**src/rtl/riscv_pkg.sv**
```systemverilog
// Shared RV32I load/store definitions.
// Holds the funct3 width/sign codes used by the load/store unit and the
// state enumeration of its control FSM.
package riscv_pkg;

    // funct3 width/sign codes (loads use all five, stores the first three)
    localparam logic [2:0] F3_B  = 3'b000;
    localparam logic [2:0] F3_H  = 3'b001;
    localparam logic [2:0] F3_W  = 3'b010;
    localparam logic [2:0] F3_BU = 3'b100;
    localparam logic [2:0] F3_HU = 3'b101;

    typedef enum logic [2:0] {
        LSU_IDLE = 3'd0,
        LSU_RD   = 3'd1,
        LSU_EXT  = 3'd2,
        LSU_WR   = 3'd3,
        LSU_RESP = 3'd4
    } lsu_state_e;

endpackage

```
**src/rtl/load_store_unit_if.sv**
```systemverilog
// Bus bundle for the load/store unit.
// Carries the core request/response channel and the word-wide data memory
// port. Handshake: a request transfers on a rising clk edge where
// req_valid && req_ready are both high; resp_valid is a single-cycle pulse
// with no backpressure; mem_rdata is valid the cycle after mem_r_enable and
// is held while mem_r_enable stays low.
//   slave  : the load/store unit (receives requests, drives memory strobes)
//   master : the core + memory side
interface load_store_unit_if #(
    parameter int ADDR_W = 32
) ();
    logic              req_valid;
    logic              req_ready;
    logic              req_we;
    logic [2:0]        req_funct3;
    logic [ADDR_W-1:0] req_addr;
    logic [31:0]       req_wdata;
    logic              resp_valid;
    logic [31:0]       resp_rdata;
    logic              resp_error;
    logic [ADDR_W-1:0] mem_addr;
    logic              mem_r_enable;
    logic              mem_w_enable;
    logic [31:0]       mem_wdata;
    logic [31:0]       mem_rdata;

    modport slave (
        input  req_valid, req_we, req_funct3, req_addr, req_wdata, mem_rdata,
        output req_ready, resp_valid, resp_rdata, resp_error,
               mem_addr, mem_r_enable, mem_w_enable, mem_wdata
    );

    modport master (
        output req_valid, req_we, req_funct3, req_addr, req_wdata, mem_rdata,
        input  req_ready, resp_valid, resp_rdata, resp_error,
               mem_addr, mem_r_enable, mem_w_enable, mem_wdata
    );
endinterface

```
**src/rtl/lsu_align.sv**
```systemverilog
// Combinational alignment helper for the load/store unit.
// Ports:
//   we_i, funct3_i, addr_lo_i : access kind, width code, byte offset in word
//   wdata_i                   : store data, right-justified
//   rdata_i                   : word read from memory
//   error_o                   : illegal funct3 or misaligned access
//   load_data_o               : extracted and sign/zero-extended load value
//   merge_data_o              : rdata_i with the addressed byte/half replaced
module lsu_align
    import riscv_pkg::*;
(
    input  logic        we_i,
    input  logic [2:0]  funct3_i,
    input  logic [1:0]  addr_lo_i,
    input  logic [31:0] wdata_i,
    input  logic [31:0] rdata_i,
    output logic        error_o,
    output logic [31:0] load_data_o,
    output logic [31:0] merge_data_o
);
    logic        illegal;
    logic        misaligned;
    logic [7:0]  byte_v;
    logic [15:0] half_v;

    always_comb begin
        illegal = we_i ? !(funct3_i inside {F3_B, F3_H, F3_W})
                       : !(funct3_i inside {F3_B, F3_H, F3_W, F3_BU, F3_HU});
        // funct3[1:0]==01 covers both H and HU
        misaligned = ((funct3_i[1:0] == 2'b01) && addr_lo_i[0]) ||
                     ((funct3_i == F3_W) && (addr_lo_i != 2'b00));
        error_o = illegal || misaligned;

        byte_v = rdata_i[{addr_lo_i, 3'b000} +: 8];
        half_v = rdata_i[{addr_lo_i[1], 4'b0000} +: 16];

        case (funct3_i)
            F3_B:    load_data_o = {{24{byte_v[7]}}, byte_v};
            F3_H:    load_data_o = {{16{half_v[15]}}, half_v};
            F3_BU:   load_data_o = {24'd0, byte_v};
            F3_HU:   load_data_o = {16'd0, half_v};
            default: load_data_o = rdata_i;
        endcase

        merge_data_o = rdata_i;
        case (funct3_i)
            F3_B:    merge_data_o[{addr_lo_i, 3'b000} +: 8]     = wdata_i[7:0];
            F3_H:    merge_data_o[{addr_lo_i[1], 4'b0000} +: 16] = wdata_i[15:0];
            default: merge_data_o = wdata_i;
        endcase
    end
endmodule

```
**src/rtl/load_store_unit.sv**
```systemverilog
// RV32I load/store unit with a word-wide data memory port.
// Loads read the aligned word and extract/extend the addressed byte/half;
// SB/SH do read-modify-write; SW writes directly; illegal or misaligned
// requests respond with resp_error and touch no memory. All outputs are
// registered.
// Ports:
//   clk, rst_n : clock, asynchronous active-low reset
//   lsu_bus    : request/response and data memory signals (slave side)
//   state_o    : current FSM state, for observation
module load_store_unit
    import riscv_pkg::*;
#(
    parameter int ADDR_W = 32
) (
    input  logic                clk,
    input  logic                rst_n,
    load_store_unit_if.slave    lsu_bus,
    output lsu_state_e          state_o
);
    lsu_state_e        state_q, state_d;
    logic              we_q, we_d;
    logic [2:0]        f3_q, f3_d;
    logic [1:0]        addr_lo_q, addr_lo_d;
    logic [31:0]       wdata_q, wdata_d;
    logic              req_ready_q, req_ready_d;
    logic              resp_valid_q, resp_valid_d;
    logic [31:0]       resp_rdata_q, resp_rdata_d;
    logic              resp_error_q, resp_error_d;
    logic [ADDR_W-1:0] mem_addr_q, mem_addr_d;
    logic              mem_r_q, mem_r_d;
    logic              mem_w_q, mem_w_d;
    logic [31:0]       mem_wdata_q, mem_wdata_d;

    logic              accept;
    logic              sel_req;
    logic              al_error;
    logic [31:0]       al_load;
    logic [31:0]       al_merge;

    assign accept  = lsu_bus.req_valid && req_ready_q;
    // In IDLE the helper checks the incoming request; afterwards it works on
    // the latched request and the word returned by memory.
    assign sel_req = (state_q == LSU_IDLE);

    lsu_align u_align (
        .we_i        (sel_req ? lsu_bus.req_we        : we_q),
        .funct3_i    (sel_req ? lsu_bus.req_funct3    : f3_q),
        .addr_lo_i   (sel_req ? lsu_bus.req_addr[1:0] : addr_lo_q),
        .wdata_i     (wdata_q),
        .rdata_i     (lsu_bus.mem_rdata),
        .error_o     (al_error),
        .load_data_o (al_load),
        .merge_data_o(al_merge)
    );

    always_comb begin
        state_d      = state_q;
        we_d         = we_q;
        f3_d         = f3_q;
        addr_lo_d    = addr_lo_q;
        wdata_d      = wdata_q;
        mem_addr_d   = mem_addr_q;
        mem_wdata_d  = mem_wdata_q;
        resp_rdata_d = '0;
        resp_error_d = 1'b0;

        case (state_q)
            LSU_IDLE: begin
                if (accept) begin
                    we_d       = lsu_bus.req_we;
                    f3_d       = lsu_bus.req_funct3;
                    addr_lo_d  = lsu_bus.req_addr[1:0];
                    wdata_d    = lsu_bus.req_wdata;
                    mem_addr_d = {lsu_bus.req_addr[ADDR_W-1:2], 2'b00};
                    if (al_error) begin
                        state_d      = LSU_RESP;
                        resp_error_d = 1'b1;
                    end else if (lsu_bus.req_we && (lsu_bus.req_funct3 == F3_W)) begin
                        state_d     = LSU_WR;
                        mem_wdata_d = lsu_bus.req_wdata;
                    end else begin
                        state_d = LSU_RD;
                    end
                end
            end
            LSU_RD:  state_d = LSU_EXT;
            LSU_EXT: begin
                // mem_rdata holds the addressed word during EXT
                if (we_q) begin
                    mem_wdata_d = al_merge;
                    state_d     = LSU_WR;
                end else begin
                    resp_rdata_d = al_load;
                    state_d      = LSU_RESP;
                end
            end
            LSU_WR:   state_d = LSU_RESP;
            LSU_RESP: state_d = LSU_IDLE;
            default:  state_d = LSU_IDLE;
        endcase

        // Outputs are registered copies decoded from the next state
        req_ready_d  = (state_d == LSU_IDLE);
        resp_valid_d = (state_d == LSU_RESP);
        mem_r_d      = (state_d == LSU_RD);
        mem_w_d      = (state_d == LSU_WR);
    end

    always_ff @(posedge clk or negedge rst_n) begin
        if (!rst_n) begin
            state_q      <= LSU_IDLE;
            we_q         <= 1'b0;
            f3_q         <= '0;
            addr_lo_q    <= '0;
            wdata_q      <= '0;
            req_ready_q  <= 1'b0;
            resp_valid_q <= 1'b0;
            resp_rdata_q <= '0;
            resp_error_q <= 1'b0;
            mem_addr_q   <= '0;
            mem_r_q      <= 1'b0;
            mem_w_q      <= 1'b0;
            mem_wdata_q  <= '0;
        end else begin
            state_q      <= state_d;
            we_q         <= we_d;
            f3_q         <= f3_d;
            addr_lo_q    <= addr_lo_d;
            wdata_q      <= wdata_d;
            req_ready_q  <= req_ready_d;
            resp_valid_q <= resp_valid_d;
            resp_rdata_q <= resp_rdata_d;
            resp_error_q <= resp_error_d;
            mem_addr_q   <= mem_addr_d;
            mem_r_q      <= mem_r_d;
            mem_w_q      <= mem_w_d;
            mem_wdata_q  <= mem_wdata_d;
        end
    end

    assign lsu_bus.req_ready    = req_ready_q;
    assign lsu_bus.resp_valid   = resp_valid_q;
    assign lsu_bus.resp_rdata   = resp_rdata_q;
    assign lsu_bus.resp_error   = resp_error_q;
    assign lsu_bus.mem_addr     = mem_addr_q;
    assign lsu_bus.mem_r_enable = mem_r_q;
    assign lsu_bus.mem_w_enable = mem_w_q;
    assign lsu_bus.mem_wdata    = mem_wdata_q;
    assign state_o              = state_q;
endmodule

```
**src/flat_wrapper.sv**
```systemverilog
// flat-port wrapper written by rule: the top's interface ports become plain ports
module load_store_unit_flat import riscv_pkg::*;
#(
    parameter int ADDR_W = 32
)
  (clk, rst_n, state_o, lsu_bus_req_valid, lsu_bus_req_we, lsu_bus_req_funct3, lsu_bus_req_addr, lsu_bus_req_wdata, lsu_bus_mem_rdata, lsu_bus_req_ready, lsu_bus_resp_valid, lsu_bus_resp_rdata, lsu_bus_resp_error, lsu_bus_mem_addr, lsu_bus_mem_r_enable, lsu_bus_mem_w_enable, lsu_bus_mem_wdata);
  load_store_unit_if #(.ADDR_W(ADDR_W)) lsu_bus_i ();
  input  logic clk;
  input  logic rst_n;
  output lsu_state_e state_o;
  input wire logic [$bits(lsu_bus_i.req_valid)-1:0] lsu_bus_req_valid;
  input wire logic [$bits(lsu_bus_i.req_we)-1:0] lsu_bus_req_we;
  input wire logic [$bits(lsu_bus_i.req_funct3)-1:0] lsu_bus_req_funct3;
  input wire logic [$bits(lsu_bus_i.req_addr)-1:0] lsu_bus_req_addr;
  input wire logic [$bits(lsu_bus_i.req_wdata)-1:0] lsu_bus_req_wdata;
  input wire logic [$bits(lsu_bus_i.mem_rdata)-1:0] lsu_bus_mem_rdata;
  output wire logic [$bits(lsu_bus_i.req_ready)-1:0] lsu_bus_req_ready;
  output wire logic [$bits(lsu_bus_i.resp_valid)-1:0] lsu_bus_resp_valid;
  output wire logic [$bits(lsu_bus_i.resp_rdata)-1:0] lsu_bus_resp_rdata;
  output wire logic [$bits(lsu_bus_i.resp_error)-1:0] lsu_bus_resp_error;
  output wire logic [$bits(lsu_bus_i.mem_addr)-1:0] lsu_bus_mem_addr;
  output wire logic [$bits(lsu_bus_i.mem_r_enable)-1:0] lsu_bus_mem_r_enable;
  output wire logic [$bits(lsu_bus_i.mem_w_enable)-1:0] lsu_bus_mem_w_enable;
  output wire logic [$bits(lsu_bus_i.mem_wdata)-1:0] lsu_bus_mem_wdata;
  assign lsu_bus_i.req_valid = lsu_bus_req_valid;
  assign lsu_bus_i.req_we = lsu_bus_req_we;
  assign lsu_bus_i.req_funct3 = lsu_bus_req_funct3;
  assign lsu_bus_i.req_addr = lsu_bus_req_addr;
  assign lsu_bus_i.req_wdata = lsu_bus_req_wdata;
  assign lsu_bus_i.mem_rdata = lsu_bus_mem_rdata;
  assign lsu_bus_req_ready = lsu_bus_i.req_ready;
  assign lsu_bus_resp_valid = lsu_bus_i.resp_valid;
  assign lsu_bus_resp_rdata = lsu_bus_i.resp_rdata;
  assign lsu_bus_resp_error = lsu_bus_i.resp_error;
  assign lsu_bus_mem_addr = lsu_bus_i.mem_addr;
  assign lsu_bus_mem_r_enable = lsu_bus_i.mem_r_enable;
  assign lsu_bus_mem_w_enable = lsu_bus_i.mem_w_enable;
  assign lsu_bus_mem_wdata = lsu_bus_i.mem_wdata;
  load_store_unit #(.ADDR_W(ADDR_W)) u_core (.clk(clk), .rst_n(rst_n), .lsu_bus(lsu_bus_i), .state_o(state_o));
endmodule
```
**config.mk**
```make
export PLATFORM = asap7
export DESIGN_NAME = load_store_unit_flat
export DESIGN_NICKNAME = d
export VERILOG_FILES = /design/src/rtl/riscv_pkg.sv /design/src/rtl/load_store_unit_if.sv /design/src/rtl/lsu_align.sv /design/src/rtl/load_store_unit.sv /design/src/flat_wrapper.sv
export SDC_FILE = /design/constraint.sdc
export NUM_CORES = 1
export LEC_CHECK = 0
export ABC_AREA = 0
export BUFFER_PORTS_ARGS = -buffer_cell BUFx4_ASAP7_75t_R
export CORE_MARGIN = 1.2
export CORE_UTILIZATION = 51
export CORNER = BC
export DETAILED_ROUTE_END_ITERATION = 16
export GPL_TIMING_DRIVEN = 0
export MAX_ROUTING_LAYER = M5
export PLACE_DENSITY_LB_ADDON = 0.08
export SLEW_MARGIN = 5
export SYNTH_ARGS = -nofsm -noshare
export SYNTH_HDL_FRONTEND = slang
export SYNTH_SLANG_ARGS = --single-unit
```
**constraint.sdc**
```tcl
# times in ps, capacitances in fF
create_clock -name clk -period 240 [get_ports clk]
set_input_delay 24 -clock clk [delete_from_list [all_inputs] [get_ports clk]]
set_output_delay 24 -clock clk [all_outputs]
set_load 1 [all_outputs]
```
* After elaboration in Yosys (flattened, before gate mapping)
Cells that the tools add are included.
Widths: inputs -> output; s select.
** Word-level totals
- Bits of input ports :: 103
- Register bits after elaboration :: 140
** Operators by class
- Muxes and demuxes :: 23
- $add $sub $neg :: 2
- Equality and inequality tests :: 16
- Reduce and logical (&&, ||, !) cells :: 17
- Shift operators :: 6
** Operator list (count)
- $mux 32 :: 6
- $pmux 32 s2 :: 2
- $pmux 32 s4 :: 1
- $bwmux 32 :: 2
- $shift 16x7->32 const A :: 1
- $shift 8x7->32 const A :: 1
- $shiftx 16x7->32 :: 1
- $shiftx 32x6->16 :: 1
- $shiftx 32x6->8 :: 1
- $shiftx 8x7->32 :: 1
- $eq 3x2->1 const B :: 5
- $neg 5->7 :: 2
- $mux 3 :: 4
- $pmux 3 s4 :: 1
- $eq 3x1->1 const B :: 3
- $eq 3x3->1 const B :: 3
- $logic_not 3->1 :: 3
- $mux 1 :: 5
- $reduce_and 5->1 :: 1
- $reduce_bool 5->1 :: 1
- $logic_and 1x1->1 :: 4
- $mux 2 :: 2
- $ne 2x1->1 const B :: 2
- $ne 2x2->1 const B :: 2
- other kinds (6) :: 9

* Logic depth before layout (Yosys ltp)
Gate-level depths: netlist (run 1).
- Word-level depth :: 11
- Gate-level depth with buffers :: 9
- Gate-level depth less buffers :: 6

* Cells and area by module
From an unflattened synthesis (run 1), not the netlist that was laid out.
** Second synthesis, totals
- Cell total of the unflattened synthesis :: 850
- Area, all modules :: 113.739 sq um
** By module, submodules not included
- load_store_unit :: cells an instance 653, area each 92.933 sq um, instances 1
- lsu_align :: cells an instance 197, area each 20.806 sq um, instances 1

* Worst setup path before layout (run 1)
No wires, ideal clock.
- Path kind :: register to register
- From :: register u_core.state_q[0], in the netlist u_core.state_o[0]
- To :: register u_core.resp_rdata_q[20], in the netlist u_core.lsu_bus.resp_rdata[20]
- Data required time :: 225.3 ps
- Library setup time :: 14.7 ps
- Stages on the path, launching flop included :: 9
- Arrival :: 229.8 ps
- Clock period less this slack :: 244.5 ps
- Path buffers :: 2
- Path slack :: -4.5 ps
- Cell sequence :: DFFASRHQNx1 NAND3x1 BUFx2 OA211x2 AO211x2 OA211x2 OA21x2 BUFx2 OA21x2
** Between the ends
- Word-level cells in the longest chain between the ends :: 6
- Elaborated cells between the ends (all ways) :: 13
- Those cells by class :: 4 x eq/ne; 2 x shift; 5 x mux; 2 x reduce/logical
** RTL lines
- start: declaration :: RTL line load_store_unit.sv:20 : lsu_state_e state_q, state_d;
- start signal: assignment :: RTL line load_store_unit.sv:125 : state_q <= state_d;
- $logic_not 3->1 :: RTL line load_store_unit.sv:43 : assign sel_req = (state_q == LSU_IDLE);
- $mux 2 or $mux 3 (tied branches) :: RTL line load_store_unit.sv:48, load_store_unit.sv:47
- $shiftx 32x6->16, or another cell as far along :: RTL line lsu_align.sv:35 : half_v = rdata_i[{addr_lo_i[1], 4'b0000} +: 16];
- $pmux 32 s4 :: RTL line lsu_align.sv:37 : case (funct3_i)
- $mux 32 :: RTL line load_store_unit.sv:89 : if (we_q) begin
- $mux 32 (*) :: RTL line load_store_unit.sv:67 : case (state_q)
- net u_core.resp_rdata_d[20] :: RTL line load_store_unit.sv:27 : logic [31:0] resp_rdata_q, resp_rdata_d;
- end signal: assignment :: RTL line load_store_unit.sv:132 : resp_rdata_q <= resp_rdata_d;
- end: declaration :: RTL line load_store_unit.sv:27
The timed path passes the listed nets; every way through them passes the cells marked *.
A chain may end at the register's enable or synchronous reset.

* Final worst setup path (run 1)
- From :: register u_core.state_q[0], in the netlist u_core.state_o[0]
- To :: register u_core.mem_wdata_q[10], in the netlist u_core.lsu_bus.mem_wdata[10]
** Between the ends
- Word-level cells in the longest chain between the ends :: 9
- Elaborated cells between the ends (all ways) :: 38
- Those cells by class :: 2 x add/sub; 10 x eq/ne; 4 x shift; 9 x mux; 13 x reduce/logical
** RTL lines
- branches (longest 9 deep; another with $neg 5->7)
- end signal: assignment :: RTL line load_store_unit.sv:137 : mem_wdata_q <= mem_wdata_d;
- end: declaration :: RTL line load_store_unit.sv:32 : logic [31:0] mem_wdata_q, mem_wdata_d;
Several ways; the timed one is not identified. The select of a mux whose other input is x is not followed.

==> results.ini, run 1 <==
[synth]
yosysSeqAreaShare_pct = 43.3
synth_seq_cells = 139
postSynth.topFlopCell = DFFASRHQNx1
yosys_warnings = 1
syn_inst = 949
netlist_area_um2 = 122
post_synth_num_cell_types = 33
syn_area_per_cell_um2 = 0.128
post_synth_arst_share_pct = 100

[hold_path]
worst_hold_path.num_cells = 4
worstHoldPathType = in2reg
hold_path_startpoint = lsu_bus_req_addr[25]
hold_end = u_core.lsu_bus.mem_addr[25]

[floorplanning]
die_width_um = 17.8
fp.dieH_um = 17.8
start_util_pct = 52.3
die_outline_area_um2 = 318
fp-row-count = 56
num_io_pins = 207
core-area_um2 = 233

[worst_setup_path]
crit_chain = NAND3x1 -> BUFx6f -> BUFx6f -> OAI21x1 -> BUFx2 -> OR2x2 -> AO21x1 -> AO32x1 -> OAI21x1
type_of_the_setup_path_with_the_least_slack = reg2reg
worst_r2r_endpoint = u_core.lsu_bus.mem_wdata[10]
critical_path.slowest_cell = DFFASRHQNx1
max_stage_delay_ps = 54
cp_data_required_time_ps = 289
worst_r2r_startpoint = u_core.state_o[0]
capturing_element_type_of_the_critical_path = register
crit_path_start_kind = register
reg2reg_depth = 9
timing.critical_path.fanout_max = 10
cp.buffers_inverters = 3
crit_family = compound AO/OA/AOI/OAI gates
reg2reg_setup_slack_ps = -13
worstPathArrival_ps = 302

[route]
detail_route.wl_per_cell_um = 2.23
finalWirelength_um = 3600
remaining_drc_errors = 0
first_iter_violations = 340
drt_via_density = 6.99
detailroute.via_count = 11266
route.antenna.remaining_nets = 0
detail_route.first_pass.iterations = 4

[sta]
fin_ws_ps = -12.5
final_min_period_over_clock_period_pct = 105
unrepaired_setup_endpoints_after_global_routing = yes
post-route-min-period_ps = 253
worst_clock_skew_ps = 5.60
timing.final.setup_violations = 75
report.final.hold_viol_count = 1
fmax_mhz = 3960
final_max_slew_viol_count = 0
worst_pin_slew_ps = 130
whs_ps = -0.0689
timing.slew.headroom_pct = 59.5
totalNegativeSetupSlack_ps = -457

[layout]
post-route-cell-area_um2 = 173
final_cell_mix = BUFx4, BUFx2, AO21x1, INVx1
antenna_cells = 0
num-nets-final = 1590
synthToLayoutAreaGrowth_pct = 42.4
final-seq-area_um2 = 52.7
fillCellCount = 1271
final_layout_size_suffix_gt1_share_pct = 46.1
mostFrequentLayoutCell = BUFx4
multiInputGateArea_um2 = 57.7
stdcell_count = 1612

[run_status]
status = complete, but fails checks
violations = negative hold slack, negative setup slack

[grt]
grt_pass1_wl_um = 5400
grt_max_degree = 140
grt_use_total_pct = 17.4
grt_pass1_vias = 10027
overflow = 0

[cts]
cts.clk_slew.worst_paths_ps = 14
h-tree-depth = 4
cts_buffer_depth = 2
tritoncts = built
clk-insertion-delay-late_ps = 65
root_buffer = BUFx4
clkSinkCount = 139
cts-buffers-inserted = 17

[placed_design]
place_area_um2 = 152
dp.cells = 1404
dp_hpwl_um = 2620
finalWeightedCongestion = 0.660
numPortBuffers = 204

[pwr]
power_density_nw_per_um2 = 33900
static-leakage-power_nw = 98.1
vdd.ir_drop.worst_mv = 11.8

[job]
max_cap_violations = 0

## area by class of cell
cell class              count  area share [%]
multi-input cells         586            33.3
well taps                 112            1.89
inverters                 158            3.99
repair buffers            380            20.2
tie cells                 141            3.56
plain buffers              64            3.45
clock buffers              19            2.09
clock inverters            13            1.10
flip-flops and latches    139            30.4
## per-layer routing
layer | track usage [%] | vias up | wire (um)
M7 | - | - | 0
M6 | - | 0 | 0
M5 | 3.58 | 0 | 151
M4 | 4.50 | 166 | 508
M3 | 27.1 | 1054 | 1760
M2 | 30.0 | 5927 | 1180
M1 | - | 4119 | -
## cell usage after synthesis (9+ instances only)
| library cell | number | area (um2) |
|---|---|---|
| INVx1 | 158 | 6.91 |
| DFFASRHQNx1 | 139 | 52.7 |
| OAI21x1 | 27 | 3.15 |
| BUFx2 | 55 | 4.01 |
| NOR2x1 | 30 | 2.62 |
| OR3x1 | 50 | 4.37 |
| OR2x2 | 26 | 2.27 |
| NAND2x1 | 44 | 3.85 |
| AO21x1 | 164 | 14.3 |
| OA21x2 | 58 | 5.92 |
| AND2x2 | 79 | 6.91 |
| AO32x1 | 31 | 3.62 |
| AND3x1 | 9 | 0.787 |
| OA211x2 | 17 | 1.98 |
## worst register-to-register path, stage by stage (launching register included)
cell and delay, ps:
DFFASRHQNx1 54, NAND3x1 26, BUFx6f 21, BUFx6f 14, OAI21x1 17, BUFx2 31, OR2x2 25, AO21x1 14
AO32x1 24, OAI21x1 11
## power by group
group | internal (W) | total [W] | leakage (nW) | switching [W]
sequential | 0.00130 | 0.00152 | 15.4 | 0.000221
clock | 0.000459 | 0.000871 | 4.41 | 0.000412
combinational | 0.00181 | 0.00348 | 78.3 | 0.00167
total | 0.00357 | 0.00587 | 98.1 | 0.00231
## stage by stage
| stage | hold WS, ps | total power [W] | util [%] | setup WS [ps] |
|---|---|---|---|---|
| floorplan | 7.10 | 0.00386 | - | -0.537 |
| finish | -0.0689 | 0.00587 | 74.4 | -12.5 |
| global placement | 45.3 | 0.00468 | 65.3 | -26.2 |
| global route | 0.0865 | 0.00604 | 74.4 | -18.1 |
| detailed placement | 45.6 | 0.00470 | 65.3 | -27.7 |
| CTS | 0.0198 | 0.00580 | 73.4 | -8.64 |
## worst max-delay path by stage
stage / cells after the start / slack, ps / start / to
2_1_floorplan: 8 / -0.5 / u_core.state_o[1] / u_core.lsu_bus.mem_wdata[13]
3_3_place_gp: 8 / -26 / u_core.lsu_bus.resp_valid / u_core.lsu_bus.mem_wdata[5]
3_5_place_dp: 8 / -28 / u_core.lsu_bus.resp_valid / u_core.lsu_bus.mem_wdata[5]
4_1_cts: 9 / -9 / u_core.state_o[0] / u_core.lsu_bus.resp_rdata[24]
5_1_grt: 8 / -18 / u_core.state_o[0] / u_core.lsu_bus.mem_wdata[17]
6_report: 9 / -13 / u_core.state_o[0] / u_core.lsu_bus.mem_wdata[10]
## logic make-up (layout without fill, tap and decap cells)
logic type	Yosys count	after routing	synth area share, %
buffers and inverters	222	634	9.65
AOI/OAI and AO/OA	338	338	28.9
other	2	141	0.0719
and+or+nand+nor	248	248	18.1
DFF	139	139	43.3
## flip-flops by register name (all words and copies together), names as in the netlist
register                     flops
u_core.lsu_bus.mem_wdata        32
u_core.lsu_bus.mem_addr         30
u_core.lsu_bus.mem_w_enable      1
u_core.lsu_bus.resp_rdata       32
u_core.state_o                   2
u_core.lsu_bus.req_ready         1
u_core.wdata_q                  32
u_core.lsu_bus.resp_valid        1
u_core.f3_q                      3
u_core.lsu_bus.resp_error        1
u_core.addr_lo_q                 2
u_core.we_q                      1
u_core.lsu_bus.mem_r_enable      1
## repair_timing
| item | in CTS | in global routing |
|---|---|---|
| setup buffers | 19 | 3 |
| pin swaps | 12 | 2 |
| hold buffers | 130 | 18 |
| resized for setup | 58 | 6 |
| gates cloned | 4 | 0 |
| endpoints found under the hold margin | 132 | 37 |
| setup endpoints to repair | 101 | 101 |
No activity file was read; power rests on OpenSTA's default activity.
==> inputs of run 2 (changes only) <==
--- a/config.mk
+++ b/config.mk
@@ -10,10 +10,12 @@
 export CORE_MARGIN = 1.2
 export CORE_UTILIZATION = 51
 export CORNER = BC
+export CTS_CLUSTER_SIZE = 12
 export DETAILED_ROUTE_END_ITERATION = 16
 export GPL_TIMING_DRIVEN = 0
 export MAX_ROUTING_LAYER = M5
 export PLACE_DENSITY_LB_ADDON = 0.08
+export SKIP_LAST_GASP = 1
 export SLEW_MARGIN = 5
 export SYNTH_ARGS = -nofsm -noshare
 export SYNTH_HDL_FRONTEND = slang
==> results.ini, run 2 (synthesis gave the netlist of run 1 again) <==
[run_status]
status = complete, but fails checks  ; unchanged
violations = negative setup slack  ; was negative hold slack, negative setup slack

[floorplanning]
start_util_pct = 52.3  ; unchanged
core-area_um2 = 233  ; unchanged
num_io_pins = 207  ; unchanged
fp-row-count = 56  ; unchanged
die_outline_area_um2 = 318  ; unchanged
die_width_um = 17.8  ; unchanged
fp.dieH_um = 17.8  ; unchanged

[worst_setup_path]
critical_path.slowest_cell = DFFASRHQNx1  ; unchanged
capturing_element_type_of_the_critical_path = register  ; unchanged
cp_data_required_time_ps = 290  ; was 289 ps
crit_chain = NAND3x1 -> BUFx3 -> AO21x1 -> OR3x2 -> BUFx3 -> AO21x1 -> AO32x1 -> OAI21x1  ; was NAND3x1 -> BUFx6f -> BUFx6f -> OAI21x1 -> BUFx2 -> OR2x2 -> AO21x1 -> AO32x1 -> OAI21x1
cp.buffers_inverters = 2  ; was 3
crit_path_start_kind = register  ; unchanged
timing.critical_path.fanout_max = 10  ; unchanged
crit_family = compound AO/OA/AOI/OAI gates  ; unchanged
worstPathArrival_ps = 303  ; was 302 ps
reg2reg_depth = 8  ; was 9
max_stage_delay_ps = 54  ; about the same
type_of_the_setup_path_with_the_least_slack = reg2reg  ; unchanged
critical_path_depth = 8  ; was 9

[sta]
post-route-min-period_ps = 252  ; was 253 ps
whs_ps = 0.251  ; was -0.0689 ps
timing.slew.headroom_pct = 62.3  ; was 59.5%
worst_clock_skew_ps = 5.59  ; was 5.60 ps
final_min_period_over_clock_period_pct = 105  ; about the same
unrepaired_setup_endpoints_after_global_routing = yes  ; unchanged
final_max_slew_viol_count = 0  ; unchanged
worst_pin_slew_ps = 121  ; was 130 ps
totalNegativeSetupSlack_ps = -407  ; was -457 ps
fmax_mhz = 3960  ; about the same
report.final.hold_viol_count = 0  ; was 1
fin_ws_ps = -12.2  ; was -12.5 ps
timing.final.setup_violations = 57  ; was 75

[pwr]
internal_power_w = 0.00356  ; was 0.00357 W
vdd.ir_drop.worst_mv = 11.8  ; about the same
swShare_pct = 39.2  ; about the same
clockPowerShare_pct = 14.8  ; about the same
power_density_nw_per_um2 = 33900  ; about the same
power.sequential.fraction_pct = 25.9  ; about the same
netSwitchingPower_w = 0.00230  ; was 0.00231 W
static-leakage-power_nw = 97.6  ; was 98.1 nW
comb_power_share_pct = 59.2  ; was 59.3%

[layout]
final_cell_mix = BUFx4, BUFx2, AO21x1, INVx1  ; unchanged
num-nets-final = 1590  ; unchanged
mostFrequentLayoutCell = BUFx4  ; unchanged
fillCellCount = 1271  ; unchanged
final_layout_size_suffix_gt1_share_pct = 46.0  ; was 46.1%
finish.utilization_pct = 74.3  ; was 74.4%
antenna_cells = 0  ; unchanged
synthToLayoutAreaGrowth_pct = 42.2  ; was 42.4%
stdcell_count = 1612  ; unchanged

[placed_design]
numPortBuffers = 204  ; unchanged
finalWeightedCongestion = 0.660  ; unchanged
dp.cells = 1404  ; unchanged
placement.setup.worst_slack_ps = -27.7  ; unchanged
dp_hpwl_um = 2620  ; unchanged

[grt]
grt_use_total_pct = 17.4  ; unchanged
overflow = 0  ; unchanged
grt_max_degree = 140  ; unchanged
grt_pass1_wl_um = 5400  ; unchanged
grt_pass1_vias = 10028  ; was 10027

[route]
drt_via_density = 6.94  ; was 6.99
detail_route.wl_per_cell_um = 2.23  ; unchanged
route.antenna.remaining_nets = 0  ; unchanged
detailroute.via_count = 11188  ; was 11266
first_iter_violations = 325  ; was 340
finalWirelength_um = 3600  ; unchanged
remaining_drc_errors = 0  ; unchanged
detail_route.first_pass.iterations = 4  ; unchanged

[cts]
cts_buffer_depth = 2  ; unchanged
cts.clk_slew.worst_paths_ps = 14  ; about the same
cts-buffers-inserted = 17  ; unchanged
tritoncts = built  ; unchanged
h-tree-depth = 4  ; unchanged
clk-insertion-delay-late_ps = 65  ; about the same
clkSinkCount = 139  ; unchanged
root_buffer = BUFx4  ; unchanged

[job]
max_cap_violations = 0  ; unchanged

[hold_path]
worstHoldPathType = in2reg  ; unchanged
worst_hold_path.num_cells = 4  ; unchanged

-- run 2: cell types whose count changed in the layout (fill, tap and decap cells not counted) --
cell	change
BUFx12f	-1
AO22x1	+2
BUFx2	+1
AO22x2	-2
BUFx6f	-2
BUFx3	-1
BUFx4f	+3
-- run 2: layer usage --
layer / vias up / global-route usage (%) / wire, um
M7: - / - / 0
M6: 0 / - / 0
M5: 0 / 3.58 / 157
M4: 166 / 4.51 / 517
M3: 1048 / 27.1 / 1760
M2: 5855 / 30.0 / 1160
M1: 4119 / - / -
-- run 2: worst min-delay path: cells and delay by family --
| kind | cells | cell delay (ps) |
|---|---|---|
| buf+inv | 2 | 27 |
| simple gates | 1 | 14 |
| compound gates | 1 | 12 |
-- run 2: final timing paths --
kind / start / to / slack, ps
setup / recovery: u_core.state_o[0] / u_core.lsu_bus.mem_wdata[17] / -12
hold reg to reg: u_core.lsu_bus.mem_wdata[18] / u_core.lsu_bus.mem_wdata[18] / 46
setup reg to reg: u_core.state_o[0] / u_core.lsu_bus.mem_wdata[17] / -12
hold / removal: lsu_bus_req_addr[25] / u_core.lsu_bus.mem_addr[25] / 0.3
min in group asynchronous: rst_n / u_core.wdata_q[1] / 1
max in group asynchronous: rst_n / u_core.wdata_q[11] / 194
-- run 2: layout make-up --
class | count | area [um2] | share of cell area, %
Timing Repair Buffer | 380 | 34.9 | 20.2
Sequential cell | 139 | 52.7 | 30.5
Clock inverter | 13 | 1.91 | 1.10
Clock buffer | 19 | 3.62 | 2.09
Multi-Input combinational cell | 586 | 57.7 | 33.4
Inverter | 158 | 6.91 | 4.00
Tie cell | 141 | 6.17 | 3.57
Buffer | 64 | 5.76 | 3.33
Tap cell | 112 | 3.27 | 1.89
-- run 2: what timing repair did --
action,in CTS,in global routing
hold buffers,130,18
gates cloned,4,0
pin swaps,11,2
hold endpoints to repair,132,37
setup buffers,19,3
resized for setup,54,3
endpoints found under the setup margin,101,101
-- run 2: power groups by stage --
stage	Sequential [W]	Combinational, W	Clock [W]
final	0.00152	0.00347	0.000869
after global routing	0.00154	0.00359	0.000899
after CTS	0.00152	0.00341	0.000870
after detailed placement	0.00154	0.00316	0
after global placement	0.00153	0.00315	0
after floorplan	0.00150	0.00236	0
-- run 2: metrics by stage --
stage | power [W] | area [um2]
after detailed placement | 0.00470 | 152
after floorplan | 0.00386 | 128
after global routing | 0.00603 | 173
after global placement | 0.00468 | 152
after CTS | 0.00580 | 171
final | 0.00586 | 173
